**src/rtl/image_framer_pkg.sv**
```systemverilog
// Shared definitions for the image framer: frame geometry, default binarization
// level and the controller state encoding.
package image_framer_pkg;
  localparam int NPIX_DEF      = 784;
  localparam int THRESHOLD_DEF = 128;

  typedef enum logic [1:0] {
    IDLE = 2'd0,
    LOAD = 2'd1,
    FIRE = 2'd2,
    WAIT = 2'd3
  } state_t;
endpackage

```
**src/rtl/image_framer.sv**
```systemverilog
// Collects a frame of grayscale pixels, binarizes each against THRESHOLD and
// hands the packed frame to the classifier with a one-cycle start pulse.
module image_framer
  import image_framer_pkg::*;
#(
  parameter int NPIX      = NPIX_DEF,
  parameter int THRESHOLD = THRESHOLD_DEF
) (
  input  logic            clk,
  input  logic            rst,
  input  logic [7:0]      pix_data,
  input  logic            pix_valid,
  input  logic            pix_sof,
  output logic            pix_ready,
  output logic [NPIX-1:0] image_out,
  output logic            start,
  input  logic            mdl_valid,
  output logic            busy,
  output logic            frame_err
);
  localparam int IW = $clog2(NPIX);

  state_t        state;
  logic [IW-1:0] idx;
  logic          accept;
  logic          bin;

  assign pix_ready = (state == IDLE) || (state == LOAD);
  assign accept    = pix_valid && pix_ready;
  assign bin       = (32'(pix_data) >= THRESHOLD);

  always_ff @(posedge clk) begin
    if (rst) begin
      state     <= IDLE;
      idx       <= '0;
      image_out <= '0;
      start     <= 1'b0;
      frame_err <= 1'b0;
      busy      <= 1'b0;
    end else begin
      start     <= 1'b0;
      frame_err <= 1'b0;
      case (state)
        IDLE: begin
          // Stray pixels outside a frame are silently discarded.
          if (accept && pix_sof) begin
            image_out[0] <= bin;
            idx          <= IW'(1);
            state        <= LOAD;
            busy         <= 1'b1;
          end
        end
        LOAD: begin
          if (accept) begin
            if (pix_sof) begin
              // Restart: drop the partial frame and begin again at this pixel.
              frame_err <= 1'b1;
              image_out <= {{(NPIX-1){1'b0}}, bin};
              idx       <= IW'(1);
            end else begin
              image_out[idx] <= bin;
              if (idx == IW'(NPIX-1)) begin
                idx   <= '0;
                state <= FIRE;
                start <= 1'b1;
              end else begin
                idx <= idx + IW'(1);
              end
            end
          end
        end
        FIRE: begin
          state <= WAIT;
        end
        WAIT: begin
          if (mdl_valid) begin
            state <= IDLE;
            busy  <= 1'b0;
          end
        end
        default: state <= IDLE;
      endcase
    end
  end
endmodule
```
**config.mk**
```make
export PLATFORM = ihp-sg13g2
export DESIGN_NAME = image_framer
export DESIGN_NICKNAME = d
export VERILOG_FILES = /design/src/rtl/image_framer_pkg.sv /design/src/rtl/image_framer.sv
export SDC_FILE = /design/constraint.sdc
export NUM_CORES = 2
export LEC_CHECK = 0
export ABC_AREA = 1
export BUFFER_PORTS_ARGS = -buffer_cell sg13g2_buf_2
export CORE_AREA = 25 25 512 321
export CTS_CLUSTER_SIZE = 6
export DETAILED_ROUTE_END_ITERATION = 10
export DIE_AREA = 0 0 537 346
export PLACE_DENSITY = 0.86
export SYNTH_ARGS = -nofsm -noshare
export SYNTH_HDL_FRONTEND = slang
export SYNTH_SLANG_ARGS = --single-unit
```
**constraint.sdc**
```tcl
create_clock -name clk -period 1.3 [get_ports clk]
set_clock_uncertainty 0.05 [all_clocks]
set_input_delay 0 -clock clk [delete_from_list [all_inputs] [get_ports clk]]
set_output_delay 0 -clock clk [all_outputs]
set_load 0.02 [all_outputs]
```
== Word-level counts from Yosys, hierarchy flattened ==
Cells that the tools add are included.

* Output and inout bits: 788
* RAM bits: 0
* Memories: 0
* Logic and storage cells: 58
* Latch bits: 0
* Register bits after elaboration: 799
* ROM bits: 0

* Divide/modulo/power cells: 0
* Reductions and logical operators: 13
* Order comparisons: 3
* Eq/ne operators: 9
* Multiply operators: 0
* Bitwise gates (word level): 2
* Shift-type cells: 0
* Muxes and demuxes: 23
* $add $sub $neg: 1

{| class="wikitable"
|+ Operator list
! operator !! number
|-
| 784-bit bitwise mux || 1
|-
| 784-bit 2-to-1 mux || 1
|-
| 10-bit 2-to-1 mux || 4
|-
| 10-bit case mux with 2 select lines || 1
|-
| 10-bit by 11-bit < comparator with 1-bit output, second input constant || 1
|-
| 10-bit by 1-bit adder with 10-bit output, second input constant || 1
|-
| 1-bit demux with 10-bit select || 1
|-
| 10-bit == test, second input constant || 1
|-
| 10-bit by 1-bit greater-or-equal comparator with 1-bit output, second input constant || 1
|-
| 2-bit 2-to-1 mux || 5
|-
| 8-bit greater-or-equal comparator, second input constant || 1
|-
| 2-bit case mux with 4 select lines || 1
|-
| 1-bit 2-to-1 mux || 7
|-
| 2-bit inequality test, second input constant || 3
|-
| 3-bit AND reduction || 2
|-
| 5-bit AND reduction || 1
|-
| 2-bit == test, second input constant || 2
|-
| 2-bit by 1-bit inequality test with 1-bit output, second input constant || 2
|-
| 1-bit case mux with 2 select lines || 2
|-
| 2-bit nonzero test || 2
|-
| 4-bit OR reduction || 1
|-
| 1-bit logical AND || 3
|-
| 3-bit OR reduction || 1
|-
| 2-bit by 1-bit == test with 1-bit output, second input constant || 1
|-
| 4 further kinds || 5
|}

== Logic depth before layout (Yosys ltp) ==
* Word-level depth: 8
* Depth in mapped cells: 13

== Least setup slack after synthesis ==
OpenSTA, ideal clock, no wires.

* Kind: reg2reg
* Start: register state[1]
* End: register image_out[511]
* Slack: 0.087 ns
* Clock period less this slack: 1.213 ns
* Arrival: 1.035 ns
* Required time: 1.122 ns
* Stages on the path, launching flop included: 14
* Cells stage by stage: dfrbpq_1 buf_8 inv_4 nand3_1 buf_4 nor2_2 inv_2 nor2_2 inv_1 buf_8 buf_16 buf_16 buf_16 o21ai_1

* Word-level cells in the longest chain between the ends: 4

{| class="wikitable"
|+ Ends and longest elaborated chain
! item !! RTL line !! text
|-
| start, declared || image_framer.sv:23 || <nowiki>state_t state;</nowiki>
|-
| start signal, assigned || image_framer.sv:34 || <nowiki>state <= IDLE;</nowiki>
|-
| start signal, assigned || image_framer.sv:49 || <nowiki>state <= LOAD;</nowiki>
|-
| start signal, assigned || image_framer.sv:64 || <nowiki>state <= FIRE;</nowiki>
|-
| 2-bit by 1-bit == test with 1-bit output or 2-bit zero test (tied branches) || image_framer.sv:28 || <nowiki>assign pix_ready = (state == IDLE) || (state == LOAD);</nowiki>
|-
| 1-bit logical OR (*) || image_framer.sv:28 ||
|-
| named net pix_ready || image_framer.sv:14 || <nowiki>output logic pix_ready,</nowiki>
|-
| 1-bit logical AND (*) || image_framer.sv:29 || <nowiki>assign accept = pix_valid && pix_ready;</nowiki>
|-
| 2-bit AND reduction (no line) (*) || - ||
|-
| end signal, assigned || image_framer.sv:58 || <nowiki>image_out <= {{(NPIX-1){1'b0}}, bin};</nowiki>
|-
| end signal, assigned by index || image_framer.sv:61 || <nowiki>image_out[idx] <= bin;</nowiki>
|-
| end, declared || image_framer.sv:15 || <nowiki>output logic [NPIX-1:0] image_out,</nowiki>
|}

The timed path passes the listed nets; every way through them passes the cells marked *.
A chain may end at the register's enable or synchronous reset.

== Final worst setup path ==
* Start: register state[1]
* End: register idx[4]

* Word-level cells in the longest chain between the ends: 6

{| class="wikitable"
|+ Ends and longest elaborated chain
! item !! RTL line !! text
|-
| 2-bit by 1-bit == test with 1-bit output or 2-bit zero test (tied branches) || image_framer.sv:28, image_framer.sv:43 ||
|-
| 1-bit logical OR || image_framer.sv:28 ||
|-
| 1-bit logical AND || image_framer.sv:29 ||
|-
| 1-bit logical AND || image_framer.sv:46 || <nowiki>if (accept && pix_sof) begin</nowiki>
|-
| 2-bit by 1-bit inequality test with 1-bit output (no line) || - ||
|-
| 3-bit AND reduction (no line) || - ||
|-
| end signal, assigned || image_framer.sv:67 || <nowiki>idx <= idx + IW'(1);</nowiki>
|-
| end, declared || image_framer.sv:24 || <nowiki>logic [IW-1:0] idx;</nowiki>
|}

Several ways; a longest one is shown, not always the timed one.

==> metrics.md <==
| Metric | Value |
|---|---|
| Status | finished, violations left |
| Failing checks | fanout limit, setup timing |
| Top cells by count, synth | o21ai_1 (1,500), nand3_1 (844), dfrbpq_1 (799), inv_1 (747), nor2_1 (589) |
| P&R area growth vs syn | 42.2% |
| Post-synthesis register bit count | 799 |
| Final core utilization | 82.4% |
| Routability congestion estimate | 0.580 |
| Hold Crit Class | primary input to flip-flop |
| Via count | 54,700 |
| Max_slew headroom | 85.4% |
| Static Leak | 2870 nW |
| Root Buffer | buf_16 |
| DRC | 0 |
| Largest net degree at the start of global routing | 17 |
| CTS Buf Count | 183 |
| Post-Synthesis Cell Area | 82,000 sq um |
| Post-synth cell types | 29 |
| Longest Clk Path Bufs | 4 |
| Vias per inst | 6.93 |
| Top FF cell, synth | dfrbpq_1 |
| Critical Path Max Stage Delay | 0.20 ns |
| Area leader, netlist | dfrbpq_1 |
| Final period utilization | 123% |
| Row count | 77 |
| DIE WIDTH | 537 um |
| Post-synthesis cell count | 5,496 |
| Syn_area_per_cell | 14.9 sq um |
| Die height | 346 um |
| Setup violations, final | 698 |
| Initial antenna violation count | 1 |
| Final nets | 7,897 |
| Worst-path maximum fanout | 5 |
| CORE AREA | 142,000 sq um |
| YS warnings | 1 |
| Crit path launch type | flip-flop |
| Post-Layout Cell Count | 7,890 |
| VDD IR max | 17,400 uV |
| Worst setup margin | -0.299 ns |
| Sw Ratio | 17.7% |
| Vias in the first global route | 46,500 |
| Top-count cell post-synth | o21ai_1 |
| Final hold vios | 0 |
| Slew @ Worst Pin | 0.367 ns |
| GRT Overall Usage | 18.6% |
| Critical path arrival | 1.83 ns |
| Delay-heaviest family, CP | simple AND/OR/NAND/NOR gates |
| Initial core utilization | 57.9% |
| Synth top area cells | dfrbpq_1 (48%), o21ai_1 (17%), nand3_1 (9.3%), nor2_1 (5.2%), inv_1 (5.0%) |
| Setup TNS | -48.16 ns |
| Sequential Power Share | 49.3% |
| PD cells | 580 nW/um^2 |
| Sink Count | 799 |
| Antenna cells | 0 |
| Max Cap Viol | 0 |
| Sequential-to-total area share from yosys stat | 47.7% |
| CTS HTree Levels | 5 |
| Slew Limit Fails | 0 |
| WL/cell | 41.2 um |
| Max-fanout violation count | 1 |
| Slowest cell on crit path | dfrbpq_2 |
| Grt total ovfl | 0 |
| Synth top area share | 47.7% |
| TritonCTS clock tree | done |
| WS Path Type | flip-flop to flip-flop |
| Hpwl dp | 211 mm |
| DR iter-0 viols | 8,001 |
| Max Freq | 625 MHz |
| Crit-path cells | inv_4, nand3_1, buf_2, buf_8, nand2_2, buf_2, nand3_1, inv_1, nand2_2, a22oi_1, nor2_1 |
| Tap cells | 0 |
| Minimum hold slack | 0.164 ns |
| Pint | 55.7 mW |
| Final period demand of the worst path | 1.60 ns |
| Detailed Route WL | 325 mm |
| Share of layout cells above drive strength 1 | 30.1% |
| DRT antenna net count | 0 |
| # IOs | 801 |
| Port buffer count | 793 |
| Clk Latency, worst-skew pair | 0.42 ns |
| Placed Cells | 7,520 |
| Switching pwr | 12.0 mW |
| Clk pwr share | 45.8% |
| First-pass GRT wire length | 395 mm |
| Worst setup EP type | flip-flop |
| Worst Path Buf+Inv | 5 |
| Die footprint | 186,000 sq um |
| DR pass1 iterations | 6 |
| Clock-pin slew on the worst setup and hold paths | 0.03 ns |
| Critical Path RT | 1.53 ns |
| Comb pwr share | 4.9% |
| Post-place setup slack | -0.420 ns |
| RSZ-0062 raised after global routing | yes |
[worst paths after layout]
path,from,endpoint,slack (ns),depth (start not counted)
setup reg to reg,state[1]$_SDFFE_PP0P_,idx[4]$_SDFFE_PP0P_,-0.30,11
hold reg to reg,image_out[618]$_SDFFE_PP0P_,image_out[618]$_SDFFE_PP0P_,0.24,2
setup / recovery,state[1]$_SDFFE_PP0P_,idx[4]$_SDFFE_PP0P_,-0.30,11
hold / removal,rst,state[1]$_SDFFE_PP0P_,0.16,3
[sequential cells by signal, indices dropped and copies added, names as in the netlist]
signal	flops
busy	1
frame_err	1
idx	10
image_out	784
start	1
state	2
[cells by family (layout without fill, tap and decap cells)]
| family | after synthesis | in the layout | share of synthesized area, % |
|---|---|---|---|
| buffers and inverters | 1348 | 2944 | 16.4 |
| AO/OA/AOI/OAI | 1514 | 1514 | 16.8 |
| XOR/XNOR | 1 | 1 | 0.0177 |
| flip-flops | 799 | 799 | 47.7 |
| AND/OR/NAND/NOR | 1833 | 1833 | 19.0 |
| other | 1 | 799 | 0.00885 |
[through the flow]
| step | area (sq um) | total power, mW |
|---|---|---|
| detailed placement | 98600 | 36.0 |
| global route | 117000 | 68.4 |
| CTS | 109000 | 66.1 |
| finish | 117000 | 67.7 |
| global placement | 98500 | 36.0 |
| floorplan | 87800 | 35.1 |
[metal layers]
metal	GRT usage [%]	vias up	part of all wire [%]	wire length, um
Metal1	-	22600	-	-
Metal2	42.7	25500	41	134000
Metal3	29.1	6233	40	130000
Metal4	4.02	347	18	57800
Metal5	0.0543	-	0.98	3180
[placed cells by master, fill, tap and decap left out]
master         instances
nor2b_1                1
nor3_1                 3
dfrbpq_1             788
a21oi_1               11
nor2_1               187
nand4_1                2
dfrbpq_2              11
dlygate4sd3_1          5
buf_16               351
nand3_1              844
o21ai_1             1500
tiehi                799
nand2_1              152
buf_8                279
xnor2_1                1
a21oi_2                1
nand2b_1               1
inv_8                  2
nor2_2               559
inv_2                  6
a22oi_1                1
a221oi_1               1
nor4_1                 1
buf_2                954
inv_1                746
inv_4                 14
buf_4                115
nor2b_2                3
buf_1                472
nand2_2               67
nand3b_1               1
nor3_2                12
[power by group through the flow]
stage          combinational, mW  sequential (mW)  clock (mW)
3_5_place_dp                2.43             33.6           0
5_1_grt                     3.42             33.4        31.6
3_3_place_gp                2.35             33.6           0
4_1_cts                     2.55             33.4        30.2
6_report                    3.30             33.4        31.0
2_1_floorplan               1.49             33.6           0
[repair_timing]
item | in CTS | in global routing
endpoints found under the setup margin | 505 | 746
setup buffers | 42 | 146
cloned | 0 | 0
pin swaps | 50 | 380
resized for setup | 184 | 938
endpoints found under the hold margin | 19 | 0
hold buffers | 5 | 0
[area by class of cell]
| class | instances | area (sq um) |
|---|---|---|
| clock buffers | 189 | 8570 |
| clock inverters | 2 | 16.3 |
| fillers | 4163 | 24900 |
| inverters | 766 | 4280 |
| multi-input cells | 3348 | 31000 |
| flip-flops and latches | 799 | 39200 |
| tie cells | 799 | 5800 |
| repair buffers | 1987 | 27800 |
[tightest hold or removal path, stage by stage]
cell and delay [ns]:
dlygate4sd3_1 0.36, buf_2 0.15, a21oi_1 0.06
Note: power is estimated with default switching activity, not from simulation.
